## src/rtl/i2c_pkg.sv

```systemverilog
// Definitions shared by the I2C master and target: one-hot target FSM encoding
// and the R/W bit values carried in the address byte.
package i2c_pkg;

    typedef enum logic [9:0] {
        ST_IDLE      = 10'b00_0000_0001,
        ST_ADDR      = 10'b00_0000_0010,
        ST_ADDR_ACK  = 10'b00_0000_0100,
        ST_REG       = 10'b00_0000_1000,
        ST_REG_ACK   = 10'b00_0001_0000,
        ST_WDATA     = 10'b00_0010_0000,
        ST_WDATA_ACK = 10'b00_0100_0000,
        ST_RDATA     = 10'b00_1000_0000,
        ST_RDATA_ACK = 10'b01_0000_0000,
        ST_IGNORE    = 10'b10_0000_0000
    } i2c_state_e;

    localparam logic I2C_RW_WRITE = 1'b0;
    localparam logic I2C_RW_READ  = 1'b1;

    function automatic logic [7:0] i2c_addr_byte(input logic [6:0] addr, input logic rw);
        return {addr, rw};
    endfunction

endpackage

```

## src/rtl/i2c_target_if.sv

```systemverilog
// Bus pins plus the synchronous register-file port of the I2C target.
interface i2c_target_if;

    logic       scl_in;
    logic       sda_in;
    logic       sda_oe;
    logic       reg_wr_en;
    logic [7:0] reg_addr;
    logic [7:0] reg_wr_data;
    logic [7:0] reg_rd_data;
    logic       busy;
    logic       ack_err;

    modport slave (
        input  scl_in, sda_in, reg_rd_data,
        output sda_oe, reg_wr_en, reg_addr, reg_wr_data, busy, ack_err
    );

    modport master (
        output scl_in, sda_in, reg_rd_data,
        input  sda_oe, reg_wr_en, reg_addr, reg_wr_data, busy, ack_err
    );

endinterface

```

## src/rtl/i2c_bus_sync.sv

```systemverilog
// Synchronises SCL/SDA and produces registered single-clk SCL edge and
// START/STOP pulses, three clocks after the pin change (SYNC_STAGES = 2).
module i2c_bus_sync #(
    parameter int SYNC_STAGES = 2
) (
    input  logic clk,
    input  logic rst,
    input  logic i_scl,
    input  logic i_sda,
    output logic o_scl_rise,
    output logic o_scl_fall,
    output logic o_start,
    output logic o_stop,
    output logic o_sda
);

    logic [SYNC_STAGES-1:0] r_scl_sync;
    logic [SYNC_STAGES-1:0] r_sda_sync;
    logic                   r_scl_hist;
    logic                   r_sda_hist;
    logic                   r_scl_rise;
    logic                   r_scl_fall;
    logic                   r_start;
    logic                   r_stop;
    logic                   r_sda;
    logic                   w_scl;
    logic                   w_sda;

    assign w_scl = r_scl_sync[SYNC_STAGES-1];
    assign w_sda = r_sda_sync[SYNC_STAGES-1];

    // Reset to the idle-bus level so leaving reset never fakes a START/STOP.
    always_ff @(posedge clk) begin
        if (rst) begin
            r_scl_sync <= '1;
            r_sda_sync <= '1;
            r_scl_hist <= 1'b1;
            r_sda_hist <= 1'b1;
            r_scl_rise <= 1'b0;
            r_scl_fall <= 1'b0;
            r_start    <= 1'b0;
            r_stop     <= 1'b0;
            r_sda      <= 1'b1;
        end else begin
            r_scl_sync <= {r_scl_sync[SYNC_STAGES-2:0], i_scl};
            r_sda_sync <= {r_sda_sync[SYNC_STAGES-2:0], i_sda};
            r_scl_hist <= w_scl;
            r_sda_hist <= w_sda;
            r_scl_rise <= w_scl & ~r_scl_hist;
            r_scl_fall <= ~w_scl & r_scl_hist;
            r_start    <= w_scl & r_scl_hist & ~w_sda & r_sda_hist;
            r_stop     <= w_scl & r_scl_hist & w_sda & ~r_sda_hist;
            r_sda      <= w_sda;
        end
    end

    assign o_scl_rise = r_scl_rise;
    assign o_scl_fall = r_scl_fall;
    assign o_start    = r_start;
    assign o_stop     = r_stop;
    assign o_sda      = r_sda;

endmodule

```

## src/rtl/i2c_target.sv

```systemverilog
// I2C target: 7-bit address match, register-pointer byte, auto-incrementing
// writes/reads against an external 256-entry register file. SDA is open-drain.
module i2c_target
    import i2c_pkg::*;
#(
    parameter logic [6:0] SLV_ADDRESS = 7'h50,
    parameter int         SYNC_STAGES = 2
) (
    input  logic         clk,
    input  logic         rst,
    i2c_target_if.slave  bus
);

    logic w_scl_rise;
    logic w_scl_fall;
    logic w_start;
    logic w_stop;
    logic w_sda;

    i2c_bus_sync #(
        .SYNC_STAGES (SYNC_STAGES)
    ) u_sync (
        .clk        (clk),
        .rst        (rst),
        .i_scl      (bus.scl_in),
        .i_sda      (bus.sda_in),
        .o_scl_rise (w_scl_rise),
        .o_scl_fall (w_scl_fall),
        .o_start    (w_start),
        .o_stop     (w_stop),
        .o_sda      (w_sda)
    );

    i2c_state_e r_state, w_state_nx;
    logic [2:0] r_bitcnt, w_bitcnt_nx;
    logic [7:0] r_shift, w_shift_nx;
    logic       r_rw, w_rw_nx;
    // Per-state flag: ACK being driven (ACK states), byte fully sent (RDATA),
    // master ACK seen and waiting for the closing fall (RDATA_ACK).
    logic       r_phase, w_phase_nx;
    logic       r_sda_oe, w_sda_oe_nx;
    logic [7:0] r_reg_addr, w_reg_addr_nx;
    logic [7:0] r_wr_data, w_wr_data_nx;
    logic       r_wr_en, w_wr_en_nx;
    logic       r_busy, w_busy_nx;
    logic       r_ack_err, w_ack_err_nx;
    logic [7:0] w_rx_byte;
    logic       w_byte_done;

    assign w_rx_byte   = {r_shift[6:0], w_sda};
    assign w_byte_done = w_scl_rise && (r_bitcnt == 3'd7);

    always_ff @(posedge clk) begin
        if (rst) begin
            r_state    <= ST_IDLE;
            r_bitcnt   <= 3'd0;
            r_shift    <= 8'h00;
            r_rw       <= I2C_RW_WRITE;
            r_phase    <= 1'b0;
            r_sda_oe   <= 1'b0;
            r_reg_addr <= 8'h00;
            r_wr_data  <= 8'h00;
            r_wr_en    <= 1'b0;
            r_busy     <= 1'b0;
            r_ack_err  <= 1'b0;
        end else begin
            r_state    <= w_state_nx;
            r_bitcnt   <= w_bitcnt_nx;
            r_shift    <= w_shift_nx;
            r_rw       <= w_rw_nx;
            r_phase    <= w_phase_nx;
            r_sda_oe   <= w_sda_oe_nx;
            r_reg_addr <= w_reg_addr_nx;
            r_wr_data  <= w_wr_data_nx;
            r_wr_en    <= w_wr_en_nx;
            r_busy     <= w_busy_nx;
            r_ack_err  <= w_ack_err_nx;
        end
    end

    always_comb begin
        w_state_nx    = r_state;
        w_bitcnt_nx   = r_bitcnt;
        w_shift_nx    = r_shift;
        w_rw_nx       = r_rw;
        w_phase_nx    = r_phase;
        w_sda_oe_nx   = r_sda_oe;
        w_reg_addr_nx = r_reg_addr;
        w_wr_data_nx  = r_wr_data;
        w_wr_en_nx    = 1'b0;
        w_busy_nx     = r_busy;
        w_ack_err_nx  = 1'b0;

        if (w_start) begin
            w_state_nx  = ST_ADDR;
            w_bitcnt_nx = 3'd0;
            w_phase_nx  = 1'b0;
            w_sda_oe_nx = 1'b0;
        end else if (w_stop) begin
            w_state_nx  = ST_IDLE;
            w_bitcnt_nx = 3'd0;
            w_phase_nx  = 1'b0;
            w_sda_oe_nx = 1'b0;
            w_busy_nx   = 1'b0;
        end else begin
            if (w_scl_rise && (r_state inside {ST_ADDR, ST_REG, ST_WDATA})) begin
                w_shift_nx  = w_rx_byte;
                w_bitcnt_nx = r_bitcnt + 3'd1;
            end

            case (r_state)
                ST_IDLE: ;

                ST_ADDR: begin
                    if (w_byte_done) begin
                        if (w_rx_byte[7:1] == SLV_ADDRESS) begin
                            w_state_nx = ST_ADDR_ACK;
                            w_busy_nx  = 1'b1;
                            w_rw_nx    = w_rx_byte[0];
                        end else begin
                            w_state_nx = ST_IGNORE;
                            w_busy_nx  = 1'b0;
                        end
                    end
                end

                ST_REG: begin
                    if (w_byte_done) begin
                        w_reg_addr_nx = w_rx_byte;
                        w_state_nx    = ST_REG_ACK;
                    end
                end

                ST_WDATA: begin
                    if (w_byte_done) begin
                        w_wr_data_nx = w_rx_byte;
                        w_wr_en_nx   = 1'b1;
                        w_state_nx   = ST_WDATA_ACK;
                    end
                end

                // First fall after the 8th bit pulls SDA; the next fall ends the ACK.
                ST_ADDR_ACK, ST_REG_ACK, ST_WDATA_ACK: begin
                    if (w_scl_fall) begin
                        if (!r_phase) begin
                            w_phase_nx  = 1'b1;
                            w_sda_oe_nx = 1'b1;
                        end else begin
                            w_phase_nx  = 1'b0;
                            w_sda_oe_nx = 1'b0;
                            w_bitcnt_nx = 3'd0;
                            if (r_state == ST_ADDR_ACK) begin
                                if (r_rw == I2C_RW_READ) begin
                                    w_state_nx  = ST_RDATA;
                                    w_shift_nx  = bus.reg_rd_data;
                                    w_sda_oe_nx = ~bus.reg_rd_data[7];
                                end else begin
                                    w_state_nx = ST_REG;
                                end
                            end else if (r_state == ST_REG_ACK) begin
                                w_state_nx = ST_WDATA;
                            end else begin
                                w_reg_addr_nx = r_reg_addr + 8'd1;
                                w_state_nx    = ST_WDATA;
                            end
                        end
                    end
                end

                ST_RDATA: begin
                    if (w_scl_rise) begin
                        w_bitcnt_nx = r_bitcnt + 3'd1;
                        if (r_bitcnt == 3'd7)
                            w_phase_nx = 1'b1;
                    end else if (w_scl_fall) begin
                        if (r_phase) begin
                            w_phase_nx  = 1'b0;
                            w_sda_oe_nx = 1'b0;
                            w_state_nx  = ST_RDATA_ACK;
                        end else begin
                            w_shift_nx  = {r_shift[6:0], 1'b0};
                            w_sda_oe_nx = ~r_shift[6];
                        end
                    end
                end

                // Pointer advances on the master's ACK; next byte loads at the closing fall.
                ST_RDATA_ACK: begin
                    if (w_scl_rise) begin
                        if (!w_sda) begin
                            w_reg_addr_nx = r_reg_addr + 8'd1;
                            w_phase_nx    = 1'b1;
                        end else begin
                            w_ack_err_nx = 1'b1;
                            w_sda_oe_nx  = 1'b0;
                            w_busy_nx    = 1'b0;
                            w_state_nx   = ST_IGNORE;
                        end
                    end else if (w_scl_fall && r_phase) begin
                        w_phase_nx  = 1'b0;
                        w_bitcnt_nx = 3'd0;
                        w_shift_nx  = bus.reg_rd_data;
                        w_sda_oe_nx = ~bus.reg_rd_data[7];
                        w_state_nx  = ST_RDATA;
                    end
                end

                ST_IGNORE: begin
                    w_busy_nx   = 1'b0;
                    w_sda_oe_nx = 1'b0;
                end

                default: begin
                    w_state_nx  = ST_IDLE;
                    w_sda_oe_nx = 1'b0;
                    w_busy_nx   = 1'b0;
                end
            endcase
        end
    end

    assign bus.sda_oe      = r_sda_oe;
    assign bus.reg_wr_en   = r_wr_en;
    assign bus.reg_addr    = r_reg_addr;
    assign bus.reg_wr_data = r_wr_data;
    assign bus.busy        = r_busy;
    assign bus.ack_err     = r_ack_err;

endmodule

```

## src/flat_wrapper.sv

```systemverilog
// flat-port wrapper written by rule: the top's interface ports become plain ports
module i2c_target_flat import i2c_pkg::*;
#(
    parameter logic [6:0] SLV_ADDRESS = 7'h50,
    parameter int         SYNC_STAGES = 2
)
  (clk, rst, bus_scl_in, bus_sda_in, bus_reg_rd_data, bus_sda_oe, bus_reg_wr_en, bus_reg_addr, bus_reg_wr_data, bus_busy, bus_ack_err);
  i2c_target_if bus_i ();
  input  logic clk;
  input  logic rst;
  input wire logic [$bits(bus_i.scl_in)-1:0] bus_scl_in;
  input wire logic [$bits(bus_i.sda_in)-1:0] bus_sda_in;
  input wire logic [$bits(bus_i.reg_rd_data)-1:0] bus_reg_rd_data;
  output wire logic [$bits(bus_i.sda_oe)-1:0] bus_sda_oe;
  output wire logic [$bits(bus_i.reg_wr_en)-1:0] bus_reg_wr_en;
  output wire logic [$bits(bus_i.reg_addr)-1:0] bus_reg_addr;
  output wire logic [$bits(bus_i.reg_wr_data)-1:0] bus_reg_wr_data;
  output wire logic [$bits(bus_i.busy)-1:0] bus_busy;
  output wire logic [$bits(bus_i.ack_err)-1:0] bus_ack_err;
  assign bus_i.scl_in = bus_scl_in;
  assign bus_i.sda_in = bus_sda_in;
  assign bus_i.reg_rd_data = bus_reg_rd_data;
  assign bus_sda_oe = bus_i.sda_oe;
  assign bus_reg_wr_en = bus_i.reg_wr_en;
  assign bus_reg_addr = bus_i.reg_addr;
  assign bus_reg_wr_data = bus_i.reg_wr_data;
  assign bus_busy = bus_i.busy;
  assign bus_ack_err = bus_i.ack_err;
  i2c_target #(.SLV_ADDRESS(SLV_ADDRESS), .SYNC_STAGES(SYNC_STAGES)) u_core (.clk(clk), .rst(rst), .bus(bus_i));
endmodule
```

## config.mk

```make
export PLATFORM = ihp-sg13g2
export DESIGN_NAME = i2c_target_flat
export DESIGN_NICKNAME = d
export VERILOG_FILES = /design/src/rtl/i2c_pkg.sv /design/src/rtl/i2c_target_if.sv /design/src/rtl/i2c_bus_sync.sv /design/src/rtl/i2c_target.sv /design/src/flat_wrapper.sv
export SDC_FILE = /design/constraint.sdc
export NUM_CORES = 1
export LEC_CHECK = 0
export BUFFER_PORTS_ARGS = -buffer_cell sg13g2_buf_4
export CORE_MARGIN = 22
export CORE_UTILIZATION = 55
export DETAILED_ROUTE_END_ITERATION = 12
export HOLD_SLACK_MARGIN = 0.06
export MAX_ROUTING_LAYER = Metal4
export PLACE_DENSITY = 0.82
export SYNTH_ARGS = -nofsm -noshare
export SYNTH_HDL_FRONTEND = slang
export SYNTH_SLANG_ARGS = --single-unit
```

## constraint.sdc

```tcl
create_clock -name clk -period 1.35 [get_ports clk]
set_input_delay 0.27 -clock clk [delete_from_list [all_inputs] [get_ports clk]]
set_output_delay 0.27 -clock clk [all_outputs]
set_load 0.01 [all_outputs]
```

## After elaboration in Yosys (flattened, before gate mapping)

Index checks and enable logic that the tools add are counted.

| cells by class | value |
|---|---|
| add/sub/neg operators | 2 |
| eq/ne operators | 44 |
| mux-type cells | 70 |
| bitwise operators | 20 |
| reduce and logical (&&, ||, !) cells | 22 |

Operators by type and width:

| kind | number |
|---|---|
| $mux 8 | 19 |
| $mux 10 | 12 |
| $pmux 10 s7 | 1 |
| $pmux 8 s3 | 2 |
| $mux 1 | 24 |
| $reduce_and 11->1 | 2 |
| $ne 4x3->1 const B | 5 |
| $mux 3 | 6 |
| $ne 3x3->1 const B | 5 |
| $ne 2x2->1 const B | 7 |
| $not 1->1 | 13 |
| $ne 2x1->1 const B | 6 |
| $ne 4x4->1 const B | 3 |
| $reduce_and 6->1 | 2 |
| $eq 10x1->1 const B | 1 |
| $eq 10x10->1 const B | 1 |
| $eq 10x2->1 const B | 1 |
| $eq 10x3->1 const B | 1 |
| $eq 10x4->1 const B | 1 |
| $eq 10x5->1 const B | 1 |
| $eq 10x6->1 const B | 1 |
| $eq 10x7->1 const B | 1 |
| $eq 10x8->1 const B | 1 |
| $eq 10x9->1 const B | 1 |
| 24 further kinds | 41 |

| storage, ports and cells | value |
|---|---|
| register bits after elaboration | 53 |
| input bits | 12 |
| output and inout port bits | 20 |
| word-level logic and storage cells | 178 |

## Longest topological paths before layout

Gate-level depths: netlist of the first run.

| depth | value |
|---|---|
| depth in word-level cells | 9 |
| gate-level depth with buffers | 10 |
| depth with buffers taken out | 6 |

## Hierarchy

Synthesis of the first run repeated with hierarchy kept, for this count alone.

| unflattened totals | value |
|---|---|
| cells, all modules | 374 |
| area total of the unflattened synthesis | 5994.6 µm² |

By module, submodules not included:

| module | times used | cells each | area an instance (µm²) | sequential area each (µm²) |
|---|---|---|---|---|
| i2c_target | 1 | 348 | 5363.2 | 2057.5 |
| i2c_bus_sync | 1 | 26 | 631.4 | 489.9 |

## Worst setup path after synthesis of the first run

OpenSTA, ideal clock, no wires.

| timing | value |
|---|---|
| kind | register to register |
| from | register u_core.r_state[5] |
| to | register u_core.r_reg_addr[5] (netlist: u_core.bus.reg_addr[5]) |
| setup time | 0.131 ns |
| data arrival time | 1.279 ns |
| data required time | 1.219 ns |
| slack | -0.061 ns |
| cell stages (with the launch flop) | 10 |
| buffers on the path | 4 |
| period minus slack after synthesis | 1.411 ns |
| cells stage by stage | dfrbpq_1 > buf_2 > or4_1 > buf_4 > or4_1 > a221oi_1 > buf_2 > buf_4 > a21o_1 > a21oi_1 |

| on the way | value |
|---|---|
| cells in the longest elaborated chain, start to end | 4 |
| elaborated cells on any way between the ends | 16 |
| those cells by class | 12 x eq/ne; 1 x mux; 3 x reduce/logical |

RTL lines:

| what | RTL line | text |
|---|---|---|
| start, declared | i2c_target.sv:34 | `i2c_state_e r_state, w_state_nx;` |
| start signal, assigned | i2c_target.sv:67 | `r_state <= w_state_nx;` |
| $eq 10x7->1, or another cell as far along | i2c_target.sv:111 | `case (r_state)` |
| $reduce_or 3->1 | i2c_target.sv:111 |  |
| $ne 2x2->1 (no line), or another cell as far along | n/a |  |
| $reduce_and 10->1 (no line) | n/a |  |
| end signal, assigned | i2c_target.sv:73 | `r_reg_addr <= w_reg_addr_nx;` |
| end, declared | i2c_target.sv:42 | `logic [7:0] r_reg_addr, w_reg_addr_nx;` |

Several ways; a longest one is shown, not always the timed one.
A chain may end at the register's enable or synchronous reset.

## Worst setup path after layout of the first run

| timing | value |
|---|---|
| from | register u_core.r_state[2] |
| to | register u_core.r_state[0] |

| on the way | value |
|---|---|
| cells in the longest elaborated chain, start to end | 7 |
| elaborated cells on any way between the ends | 30 |
| those cells by class | 21 x eq/ne; 6 x mux; 3 x reduce/logical |

RTL lines:

| what | RTL line | text |
|---|---|---|
| $eq 10x3->1 | i2c_target.sv:111, i2c_target.sv:152 |  |
| $mux 8 | i2c_target.sv:152 | `if (r_state == ST_ADDR_ACK) begin` |
| $mux 10 | i2c_target.sv:145 | `if (!r_phase) begin` |
| $mux 10 | i2c_target.sv:144 | `if (w_scl_fall) begin` |
| $pmux 10 s7 | i2c_target.sv:111 |  |
| $mux 2 | i2c_target.sv:99 | `end else if (w_stop) begin` |
| $mux 2 | i2c_target.sv:94 | `if (w_start) begin` |

Several ways; a longest one is shown, not always the timed one. The select of a mux whose other input is x is not followed.

==> results.md, run 1 <==
Setup path:
- The critical path capture point type is a flop.
- The required time of the worst setup path is 1.44 ns.
- The number of cells on the worst reg-to-reg path is 9.
- The largest single stage delay on the critical path is 0.25 ns.
- The critical path is of the flop to flop type.
- Traced cell by cell, the critical path runs through buf_2, nor4_2, buf_2, nand3_1, a221oi_1, nor2_2, buf_8, and2_1, a221oi_1.
- The type of element launching the critical path is a flop.
- The worst path arrival time is 1.69 ns.
- The slowest stage cell on the critical path is a221oi_1.
- The biggest fanout along the worst timing path is 7.

Clocking:
- The maximum root-to-sink buffer count is 2.
- The clock net sink count is 52.
- TritonCTS built the clock tree.
- The number of levels in the clock H-tree is 3.
- Clock latency on the worst-skew pair, taken at its later pin, is 0.25 ns.
- The CTS buffer count is 9.
- After clock tree synthesis, the clock-pin slew on the worst setup and hold paths is 0.05 ns.
- The CTS root buffer is buf_4.

Synthesis:
- In the synthesized netlist the dominant register cell turns out to be dfrbpq_1.
- For this run, the register share of the synthesized area comes to 0.3990.
- The Yosys warning count is 1.
- In the post-synthesis netlist, the cell with the most instances is dfrbpq_1.
- The cell accounting for the most synthesized area is dfrbpq_1.
- The cell area after technology mapping is 6385 µm².
- The fraction of synthesized cell area taken by the top area cell type is 0.3990.
- In the synthesized netlist, the number of instances is 425.
- After synthesis, the mean cell area works out to 15.02 µm².
- The register bit total from synthesis is 52.
- The number of distinct standard cells referenced by the synthesized netlist is 36.
- In the post-synthesis netlist, the biggest area contributors are dfrbpq_1 (40%), a21oi_1 (4.8%), a221oi_1 (4.5%).
- Counting instances in the post-synthesis netlist gives the leading cell types as dfrbpq_1 (52), nand2_1 (40), a21oi_1 (34), inv_1 (34), nand3_1 (25).

Placement:
- The number of placed cells counting well taps is 577.
- The pre-CTS setup slack is -0.1956 ns.
- The congestion estimate from routability-driven global placement came to 0.6629.
- The number of buffers inserted by port buffering is 31.
- The HPWL after detailed placement is 11.55 mm.

Pwr:
- The total power density per cell area is 341.3 nW/µm².
- The internal power of the cells totals 2.434 mW.
- The relative contribution of sequential cells to total power is 0.714.
- Of the total power, the clock network draws 0.222.
- In this run the static leakage power is 240.0 nW.
- The worst ir drop on vdd is 3.963 mV.
- Total power for the finished layout comes to 2.931 mW.
- Of the total power, the share spent switching nets is 0.1696.
- The net switching power figure is 0.4972 mW.
- The combinational power share is 0.065.

Timing:
- The achievable frequency is 626.1 MHz.
- After layout, the minimum clock period comes to 1.597 ns.
- The setup slack after layout is -0.2472 ns.
- The worst-case hold slack is 0.2043 ns.
- The sum of negative setup slack is -4.982 ns.
- For the final database, setup skew stands at 0.009471 ns.
- Setup violations remaining at the end of the flow were counted as 37.
- The final count of pins violating max slew is 0.
- The number of max-fanout violations in the final report is 0.
- Setup repair after global routing could not meet its margin everywhere.
- The max-slew headroom at the worst pin is 0.8772.
- Of the available clock period, the critical path in the final layout requires 1.183.
- The number of hold violations in the final report is 0.
- At the pin with the least slew margin, the transition time is 0.3079 ns.

GRT:
- The number of global-route vias before repair is 3702.
- The first-pass GRT wire length is 23.83 mm.
- The maximum number of pins on one net before global-route repair is 9.
- The total global routing track utilization is 0.1232.
- After global routing the overflow that remains totals 0.
- The number of antenna violations at the first check in global routing is 0.

Hold path:
- The path class of the tightest hold or removal check is input port to flop.
- Counting instances, the worst hold path has a depth of 2.

Drt:
- The number of DRC markers after the initial detailed-route iteration is 393.
- After detailed routing, the number of vias per cell comes to 6.428.
- The count of nets left with antenna violations once routing finished came out at 0.
- The routed layout has 4069 vias.
- Wires add up to 16.28 mm.
- The DRC violations left is 0.
- The number of optimization iterations in the first detailed-route pass is 5.
- The routed length per placed instance is 25.72 µm.

Layout:
- The antenna diode count is 0.
- Of the cells placed in the final design, the portion with a size suffix greater than 1 is 0.2464.
- Once layout is complete, the cells apart from fillers number 633.
- The net count of the finished layout is 640.
- The number of filler cells placed in the layout is 470.
- The area growth from synthesis to final layout is 34.53%.

Floorplanning:
- The floorplan has 28 rows.
- The vertical extent of the die is 151.7 µm.
- 32 I/O pins were placed.
- The core box area is 11380 µm².
- Measured along the x axis, the die boundary spans 151.7 µm.
- The die outline area is 23030 µm².
- The effective utilization at floorplan is 0.5611.
- The well-tap cell count is 0.

Job:
- Across the run, the number of max-cap violations was 0.

Run status:
- The flow ran to the end, but the final reports show violations.
- The final reports fail on negative setup slack.
[layout make-up]
class | count | area [µm²] | area share
clock buffer | 12 | 152.4 | 0.01774
clock inverter | 4 | 21.77 | 0.002535
inverter | 34 | 186.9 | 0.02176
multi-input combinational | 301 | 3358 | 0.3910
sequential | 52 | 2564 | 0.2985
tie | 52 | 377.4 | 0.04394
timing repair buffer | 178 | 1929 | 0.2245
[metal layers]
| layer | GRT usage | vias up | wire length (µm) |
|---|---|---|---|
| Metal1 | - | 1918 | - |
| Metal3 | 0.1230 | 294 | 6419 |
| Metal5 | - | - | 0 |
| Metal2 | 0.2366 | 1857 | 8263 |
| Metal4 | 0.01010 | 0 | 1596 |
[path summary, 6_finish.rpt]
| path | from | to | slack, ns |
|---|---|---|---|
| setup / recovery | u_core.r_state[2] | u_core.r_state[0] | -0.25 |
| hold / removal | bus_scl_in | u_core.u_sync.r_scl_sync[0] | 0.20 |
| setup reg to reg | u_core.r_state[2] | u_core.r_state[0] | -0.25 |
| hold reg to reg | u_core.u_sync.r_scl_hist | u_core.u_sync.o_scl_rise | 0.26 |
[power groups by stage]
stage          clock, mW  sequential [mW]  combinational, mW
2_1_floorplan          0             2.12             0.0991
5_1_grt            0.719             2.09              0.205
6_report           0.650             2.09              0.190
3_3_place_gp           0             2.12              0.158
3_5_place_dp           0             2.12              0.163
4_1_cts            0.662             2.09              0.171
[critical path: cells and delay by family, from the launching register on]
family                 cells  cell delay (ns)
AOI/OAI and AO/OA          2             0.39
buffers and inverters      3             0.36
DFF                        1             0.21
and+or+nand+nor            4             0.49
[cells in the final DEF (no fill, tap or decap), types with 2 or more instances in the layout]
master	instances
a22oi_1	3
or2_1	9
mux2_1	13
xor2_1	4
and2_1	6
nand4_1	14
nand2_1	23
o21ai_1	19
buf_8	17
nor4_1	11
dfrbpq_1	43
a21oi_2	17
buf_2	29
buf_1	97
nand2_2	17
nor2_1	18
nor2b_1	6
a21o_1	17
or3_1	3
nor2_2	5
and4_1	7
tiehi	52
or4_1	3
nand3b_1	2
nor4_2	5
nand2b_1	4
nor3_2	5
a21oi_1	26
buf_4	46
nor3_1	12
inv_1	37
dfrbpq_2	9
xnor2_1	2
a221oi_1	20
nand3_1	25
[what timing repair did]
| item | in CTS | in global routing |
|---|---|---|
| gates resized for setup | 29 | 44 |
| setup endpoints to repair | 31 | 41 |
| pin swaps | 37 | 40 |
| setup buffers | 20 | 25 |
| hold buffers | 0 | 0 |
| gates cloned | 0 | 0 |
[logic make-up (layout without fill, tap and decap cells)]
family                    count (synthesis)  count (layout)  share of synthesized area
other                                     1              52                   0.001137
and+or+nand+nor                         179             179                     0.2683
buffers and inverters                    71             228                    0.09889
AOI/OAI and AO/OA                       103             103                     0.1821
xor gates and xnor gates                  6               6                    0.01364
DFF                                      52              52                     0.3990
muxes                                    13              13                    0.03694
[state kept, by name, indices dropped and copies added, names as in the netlist, 2 cells and up]
signal / flops
u_core.r_state: 10
u_core.r_bitcnt: 3
u_core.u_sync.r_scl_sync: 2
u_core.bus.reg_wr_data: 8
u_core.u_sync.r_sda_sync: 2
u_core.r_shift: 7
u_core.bus.reg_addr: 8
[stage by stage]
stage / area (µm²) / util
after floorplan: 6800 / -
after global placement: 7751 / 0.6811
after detailed placement: 7751 / 0.6811
after CTS: 8246 / 0.7246
after global routing: 8589 / 0.7548
final: 8589 / 0.7548
Power figures use the tool's default switching activity.
==> inputs of run 2 (changes only) <==
--- a/config.mk
+++ b/config.mk
@@ -6,12 +6,14 @@
 export NUM_CORES = 1
 export LEC_CHECK = 0
 export BUFFER_PORTS_ARGS = -buffer_cell sg13g2_buf_4
+export CELL_PAD_IN_SITES_DETAIL_PLACEMENT = 1
+export CELL_PAD_IN_SITES_GLOBAL_PLACEMENT = 2
 export CORE_MARGIN = 22
-export CORE_UTILIZATION = 55
+export CORE_UTILIZATION = 36
 export DETAILED_ROUTE_END_ITERATION = 12
 export HOLD_SLACK_MARGIN = 0.06
 export MAX_ROUTING_LAYER = Metal4
-export PLACE_DENSITY = 0.82
+export PLACE_DENSITY = 0.81
 export SYNTH_ARGS = -nofsm -noshare
 export SYNTH_HDL_FRONTEND = slang
 export SYNTH_SLANG_ARGS = --single-unit
==> run 2 against run 1 <==
The flow still finishes with violations (negative setup slack). Setup slack gained 0.032 ns. Sequential share of layout area shrank 0.61 points. Largest cell class unchanged. Clock skew grew 0.0091 ns. Core utilization shrank 26 points. Worst hold slack lost 0.012 ns. Critical path type unchanged. Clock power grew 4.5%.
==> results.md, run 2 (synthesized netlist as in run 1, its figures left out) <==
Timing:
- The sum of negative setup slack is -4.074 ns (+0.9076 ns).
- The max-slew headroom at the worst pin came to 0.8649 (-0.01226).
- The post-route clock period utilization is 1.159 (-0.02398).
- The worst clock skew on the final layout is 0.01859 ns (+0.009122 ns).
- The worst-case hold slack is 0.1928 ns (-0.01153 ns).
- The clock period minus worst slack came to 1.565 ns (-0.03237 ns).
- The achievable frequency is 639.1 MHz (+2.1%).
- The number of max-fanout violations in the final report is 0 (unchanged).
- The number of failing setup endpoints in the final timing report is 40 (+8.1%).
- The number of hold violations in the final report is 0 (unchanged).
- Setup repair after global routing could not meet its margin everywhere.
- The setup slack after layout is -0.2148 ns (+0.03237 ns).
- The final count of pins violating max slew was 0 (unchanged).
- The slew at the pin with the worst max-slew slack is 0.3386 ns (+0.03073 ns).

GRT:
- The number of antenna violations at the first check in global routing came to 0 (unchanged).
- The sum of overflow across all layers after global routing is 0 (unchanged).
- The maximum number of pins on one net before global-route repair is 9 (unchanged).
- The number of global-route vias before repair came to 4013 (+8.4%).
- The total global routing track utilization is 0.1023 (-0.02091).
- The first-pass GRT wire length is 26.33 mm (+10%).

Setup path:
- The type of element launching the critical path is a flop.
- The number of cells on the worst reg-to-reg path is 9 (unchanged).
- The critical path in this run is classified as flop to flop.
- The start of the worst register-to-register path is u_core.r_state[3].
- The worst register-to-register path ends at u_core.r_state[0].
- The biggest fanout along the worst timing path is 5 (-2).
- STA classifies the critical path endpoint as a flop.
- The required time of the worst setup path is 1.46 ns (+0.02 ns).
- The internal reg-to-reg setup slack is -0.21 ns (+0.03 ns).
- The worst path arrival time came to 1.68 ns (about the same).

Placement:
- The number of buffers inserted by port buffering was 31 (unchanged).
- The pre-CTS setup slack came to -0.1995 ns (-0.003902 ns).
- The HPWL after detailed placement is 13.04 mm (+13%).
- The placer's final routability congestion estimate is 0.5958 (-10%).
- The total placed instance area is 7867 µm² (+1.5%).

Floorplanning:
- The die outline area is 31390 µm² (+36%).
- The core box area is 17590 µm² (+55%).
- The well-tap cell count is 0 (unchanged).
- The effective utilization at floorplan is 0.3630 (-0.1981).
- The horizontal extent of the die came to 177.2 µm (+17%).
- The I/O pin count is 32 (unchanged).
- The vertical extent of the die came to 177.2 µm (+17%).
- The number of placement rows is 35 (+25%).

Pwr:
- The net switching power figure was 0.5237 mW (+5.3%).
- The clock network fraction of total power is 0.230 (+0.008).
- The proportion of total power due to net switching is 0.1771 (+0.007490).
- The relative contribution of sequential cells to total power was 0.706 (-0.008).
- The combinational power share is 0.065 (about the same).
- The total power density per cell area is 337.0 nW/µm² (-1.2%).
- The worst ir drop on vdd came to 7.128 mV (+80%).
- The internal power component is 2.433 mW (about the same).
- The leakage power total is 531.3 nW (+120%).

Clocking:
- The clock net sink count came to 52 (unchanged).
- The number of hold-repair buffers added at the cts stage is 0 (unchanged).
- The clock insertion delay at the later pin of the skew report is 0.26 ns (about the same).
- The CTS buffer count was 9 (unchanged).
- The maximum root-to-sink buffer count is 2 (unchanged).
- The clock-pin slew on the worst setup and hold paths is 0.06 ns (about the same).
- The number of levels in the clock H-tree came to 3 (unchanged).
- The TritonCTS clock tree is built.
- The CTS root buffer is buf_4.

Layout:
- The final core utilization came to 0.4988 (-0.2560).
- The register with the most flip-flops in the final layout is u_core.r_state.
- The share of post-route cells with drive strength above 1 was 0.2488 (+0.002402).
- The antenna diode count is 0 (unchanged).
- The top cell types in the final layout, fill and taps aside, are buf_1 (111), tiehi (52), buf_4 (46), dfrbpq_1 (42), inv_1 (37).
- The number of flip-flops in the largest register is 10 (unchanged).
- The final net count is 658 (+2.8%).
- Leaving out fill and tap cells, the most frequent cell in the layout is buf_1.
- The final standard cell area without fillers is 8774 µm² (+2.2%).
- From synthesis to final layout, the design area changed by 37.43%.

Drt:
- The wire length after detailed routing came to 17.35 mm (+6.6%).
- The via count is 3891 (-4.4%).
- The number of nets with antenna violations after detailed routing is 0 (unchanged).
- The DRC violations left is 0 (unchanged).
- The number of DRC markers after the initial detailed-route iteration is 202 (-49%).
- The number of optimization iterations in the first detailed-route pass was 4 (-1).
- The routed length per placed instance is 26.66 µm (+3.6%).
- The vias per cell is 5.977 (-7.0%).

Run status:
- The checks that failed: negative setup slack.
- The flow ran to the end, but the final reports show violations.

Hold path:
- The path with the worst hold slack has its endpoint at u_core.u_sync.o_scl_rise.
- The worst hold path begins at rst.
- The cell depth of the worst hold path was 2 (unchanged).
- The min-delay analysis places its worst path in the category input port to flop.

Job:
- The count of max-cap constraint violations is 0 (unchanged).
-- run 2: final cells by class --
class | count | area (µm²)
Clock buffer | 12 | 152.4
Clock inverter | 4 | 21.77
Fill cell | 1277 | 8816
Inverter | 34 | 186.9
Multi-Input combinational cell | 301 | 3382
Sequential cell | 52 | 2566
Tie cell | 52 | 377.4
Timing Repair Buffer | 196 | 2088
-- run 2: layer usage --
metal   part of all wire  up-vias  routed length [µm]  track usage
Metal5                 0        -                   0            -
Metal4             0.046        0                 796     0.001607
Metal3              0.41      127                7084       0.1092
Metal2              0.55     1802                9474       0.1940
Metal1                 -     1962                   -            -
-- run 2: through the flow --
stage          instances  power, mW
3_3_place_gp         592      2.282
3_5_place_dp         592      2.287
4_1_cts              642      2.963
5_1_grt              651      3.047
6_report             651      2.957
2_1_floorplan        476      2.216
-- run 2: power by group through the flow --
stage / Sequential, mW / Combinational, mW / Clock [mW]
2_1_floorplan: 2.12 / 0.0991 / 0
3_3_place_gp: 2.12 / 0.164 / 0
3_5_place_dp: 2.12 / 0.168 / 0
4_1_cts: 2.09 / 0.181 / 0.697
5_1_grt: 2.09 / 0.211 / 0.751
6_report: 2.09 / 0.191 / 0.679
-- run 2: how the worst max path moves through the flow --
stage          cells after the start                endpoint          startpoint
2_1_floorplan                      9  u_core.bus.reg_addr[6]   u_core.r_state[5]
3_3_place_gp                      10       u_core.r_state[4]  u_core.r_bitcnt[2]
3_5_place_dp                      10       u_core.r_state[4]  u_core.r_bitcnt[2]
4_1_cts                            7       u_core.r_shift[6]   u_core.r_state[2]
5_1_grt                            9       u_core.r_state[0]   u_core.r_state[3]
6_report                           9       u_core.r_state[0]   u_core.r_state[3]
-- run 2: worst max-delay path: stages (launching register included) --
cell,delay (ns)
dfrbpq_2,0.22
or4_1,0.27
buf_1,0.10
nor4_2,0.18
a21o_1,0.14
a22oi_1,0.11
buf_2,0.13
buf_8,0.08
and2_1,0.07
a221oi_1,0.13
-- run 2: what timing repair did --
action / in CTS / in global routing
gates cloned: 0 / 0
endpoints found under the setup margin: 41 / 41
setup buffers: 39 / 12
pin swaps: 34 / 42
gates resized for setup: 43 / 43
==> inputs of run 3 (changes only) <==
--- a/config.mk
+++ b/config.mk
@@ -9,11 +9,11 @@
 export CELL_PAD_IN_SITES_DETAIL_PLACEMENT = 1
 export CELL_PAD_IN_SITES_GLOBAL_PLACEMENT = 2
 export CORE_MARGIN = 22
-export CORE_UTILIZATION = 36
+export CORE_UTILIZATION = 43
 export DETAILED_ROUTE_END_ITERATION = 12
 export HOLD_SLACK_MARGIN = 0.06
 export MAX_ROUTING_LAYER = Metal4
-export PLACE_DENSITY = 0.81
+export PLACE_DENSITY = 0.91
 export SYNTH_ARGS = -nofsm -noshare
 export SYNTH_HDL_FRONTEND = slang
 export SYNTH_SLANG_ARGS = --single-unit
==> constraint.sdc (replaced) <==
create_clock -name clk -period 1.85 [get_ports clk]
set_input_delay 0.37 -clock clk [delete_from_list [all_inputs] [get_ports clk]]
set_output_delay 0.37 -clock clk [all_outputs]
set_load 0.05 [all_outputs]
==> run 3 against run 2 <==
The run now ends clean. Critical path type unchanged. Critical endpoint is now u_core.bus.reg_addr[6]. Largest cell class unchanged. Final cell count is 19% lower. Fmax is 11% lower. Routed wire length is 17% lower.
==> results.md, run 3 (synthesized netlist as in run 1, its figures left out) <==
Hold path:
- The worst min-delay path startpoint is u_core.u_sync.r_scl_hist.
- The worst hold path belongs to the class flop to flop.
- The end point of the most critical hold path is u_core.u_sync.o_scl_rise.
- The cell depth of the worst hold path came to 1 (-1).

Timing:
- The post-route clock period utilization is 0.9487 (-0.2104).
- The number of failing setup endpoints in the final timing report is 0 (-100%).
- The max-slew headroom at the worst pin is 0.8393 (-0.02569).
- The achievable frequency is 569.8 MHz (-11%).
- The worst clock skew on the final layout came to 0.01372 ns (-0.004873 ns).
- The number of hold violations in the final report is 0 (unchanged).
- The slew at the pin with the worst max-slew slack was 0.4031 ns (+0.06441 ns).
- The number of max-fanout violations in the final report is 0 (unchanged).
- Setup repair after global routing left no endpoint under its margin.
- The final count of pins violating max slew came to 0 (unchanged).
- The sum of negative setup slack is 0 ns (+4.074 ns).
- The clock period minus worst slack is 1.755 ns (+0.1902 ns).
- The setup slack after layout was 0.09495 ns (+0.3098 ns).

Setup path:
- The worst register-to-register path ends at u_core.bus.reg_addr[6].
- The startpoint of the worst setup timing path is u_core.r_state[2].
- The biggest fanout along the worst timing path is 8 (+3).
- Walking the worst path, the cells encountered are buf_2, nor2b_1, a22oi_1, or4_1, a221oi_1, buf_2, buf_1, a21o_1, a21oi_1.
- The internal reg-to-reg setup slack is 0.09 ns (+0.31 ns).
- The critical path capture point type is a flop.
- The biggest cell delay along the critical path is 0.27 ns (about the same).
- The worst register-to-register path begins at u_core.r_state[2].
- The worst setup path is launched from a flop.
- The required time of the worst setup path came to 1.97 ns (+0.51 ns).
- The number of cells on the worst reg-to-reg path is 9 (unchanged).
- The worst setup path category is flop to flop.
- The worst path arrival time came to 1.87 ns (+0.19 ns).
- The cell repeated most along the worst path is buf_2.
- The slowest stage cell on the critical path is dfrbpq_1.

Clocking:
- TritonCTS built the clock tree.
- The clock net sink count was 52 (unchanged).
- The CTS root buffer is buf_4.
- The maximum root-to-sink buffer count is 2 (unchanged).
- The clock-pin slew on the worst setup and hold paths is 0.06 ns (about the same).
- The number of hold-repair buffers added at the cts stage is 0 (unchanged).
- The number of levels in the clock H-tree is 3 (unchanged).
- The CTS buffer count was 9 (unchanged).
- The clock insertion delay at the later pin of the skew report is 0.25 ns (about the same).

Placement:
- The pre-CTS setup slack is 0.1108 ns (+0.3103 ns).
- The placer's final routability congestion estimate is 0.6051 (+1.6%).
- The HPWL after detailed placement is 11.27 mm (-14%).
- The number of placed cells counting well taps is 514 (-13%).
- The number of buffers inserted by port buffering is 31 (unchanged).

GRT:
- The total global routing track utilization is 0.09986 (-0.002441).
- The number of global-route vias before repair is 3597 (-10%).
- The sum of overflow across all layers after global routing came to 0 (unchanged).
- The number of antenna violations at the first check in global routing came to 0 (unchanged).
- The first-pass GRT wire length is 23.31 mm (-11%).
- The maximum number of pins on one net before global-route repair is 9 (unchanged).

Layout:
- The antenna diode count was 0 (unchanged).
- Leaving out fill and tap cells, the most frequent cells in the layout are dfrbpq_1 (52), tiehi (52), buf_1 (42), nand2_1 (40), buf_4 (40).
- The share of post-route cells with drive strength above 1 is 0.1170 (-0.1319).
- The number of cells in the finished layout apart from fillers is 530 (-19%).
- The final core utilization is 0.4943 (-0.004496).
- The number of flip-flops in the largest register is 10 (unchanged).
- The final net count came to 540 (-18%).
- The area growth from synthesis to final layout is 13.73%.
- The register with the highest flop count is u_core.r_state.

Floorplanning:
- The I/O pin count was 32 (unchanged).
- The core box area is 14690 µm² (-16%).
- The number of placement rows was 32 (-8.6%).
- The effective utilization at floorplan was 0.4347 (+0.07169).
- The horizontal extent of the die is 165.9 µm (-6.4%).
- The well-tap cell count is 0 (unchanged).
- The vertical extent of the die is 165.9 µm (-6.4%).
- The die outline area was 27510 µm² (-12%).

Drt:
- The via count is 3354 (-14%).
- The number of optimization iterations in the first detailed-route pass is 4 (unchanged).
- The number of nets with antenna violations after detailed routing came to 0 (unchanged).
- The wire length after detailed routing is 14.49 mm (-17%).
- The vias per cell is 6.328 (+5.9%).
- The routed length per placed instance is 27.34 µm (+2.6%).
- The DRC violations left is 0 (unchanged).
- The number of DRC markers after the initial detailed-route iteration was 189 (-6.4%).

Pwr:
- The total power density per cell area was 288.5 nW/µm² (-14%).
- The leakage power total was 437.0 nW (-18%).
- The worst ir drop on vdd came to 3.444 mV (-52%).
- The overall power of the completed layout is 2.095 mW (-29%).

Job:
- The count of max-cap constraint violations is 0 (unchanged).

Run status:
- The flow ran to the end, and the final reports show no timing, DRC or antenna violations.
[run 3: layer usage]
layer	wire, µm	track usage	vias up	part of all wire
Metal5	0	-	-	0
Metal4	514	0	0	0.035
Metal3	6448	0.1122	88	0.44
Metal2	7527	0.1835	1558	0.52
Metal1	-	-	1708	-
[run 3: where the power goes]
part           internal [mW]  switching [mW]
sequential              1.52          0.0108
combinational         0.0405          0.0733
clock                  0.186           0.267
total                   1.74           0.352
[run 3: area by class of cell]
class | count | area [µm²]
multi-input combinational | 301 | 3199
tie | 52 | 377.4
timing repair buffer | 78 | 800.2
clock inverter | 4 | 21.77
inverter | 34 | 185.1
clock buffer | 9 | 130.6
fill | 1069 | 7428
sequential | 52 | 2547
[run 3: stage by stage]
stage / hold slack (ns) / area, µm²
2_1_floorplan: 0.2347 / 6755
3_3_place_gp: 0.2529 / 7082
3_5_place_dp: 0.2584 / 7082
4_1_cts: 0.2731 / 7234
5_1_grt: 0.2706 / 7261
6_report: 0.2691 / 7261
[run 3: how the worst max path moves through the flow]
stage          cells past startpoint                     end  slack [ns]
2_1_floorplan                      9  u_core.bus.reg_addr[5]        0.44
3_3_place_gp                       8  u_core.bus.reg_addr[7]        0.12
3_5_place_dp                       8  u_core.bus.reg_addr[6]        0.11
4_1_cts                            8  u_core.bus.reg_addr[6]        0.08
5_1_grt                            8  u_core.bus.reg_addr[6]       0.005
6_report                           9  u_core.bus.reg_addr[6]        0.09
[run 3: critical path: cells and delay by family, from the launching register on]
kind	cells	cell delay (ns)
and+or+nand+nor	2	0.31
DFF	1	0.27
buffers and inverters	3	0.49
AOI/OAI and AO/OA	4	0.56
[run 3: timing repair]
action,CTS,global route
setup buffers,0,3
gates resized for setup,0,2
setup endpoints to repair,0,20
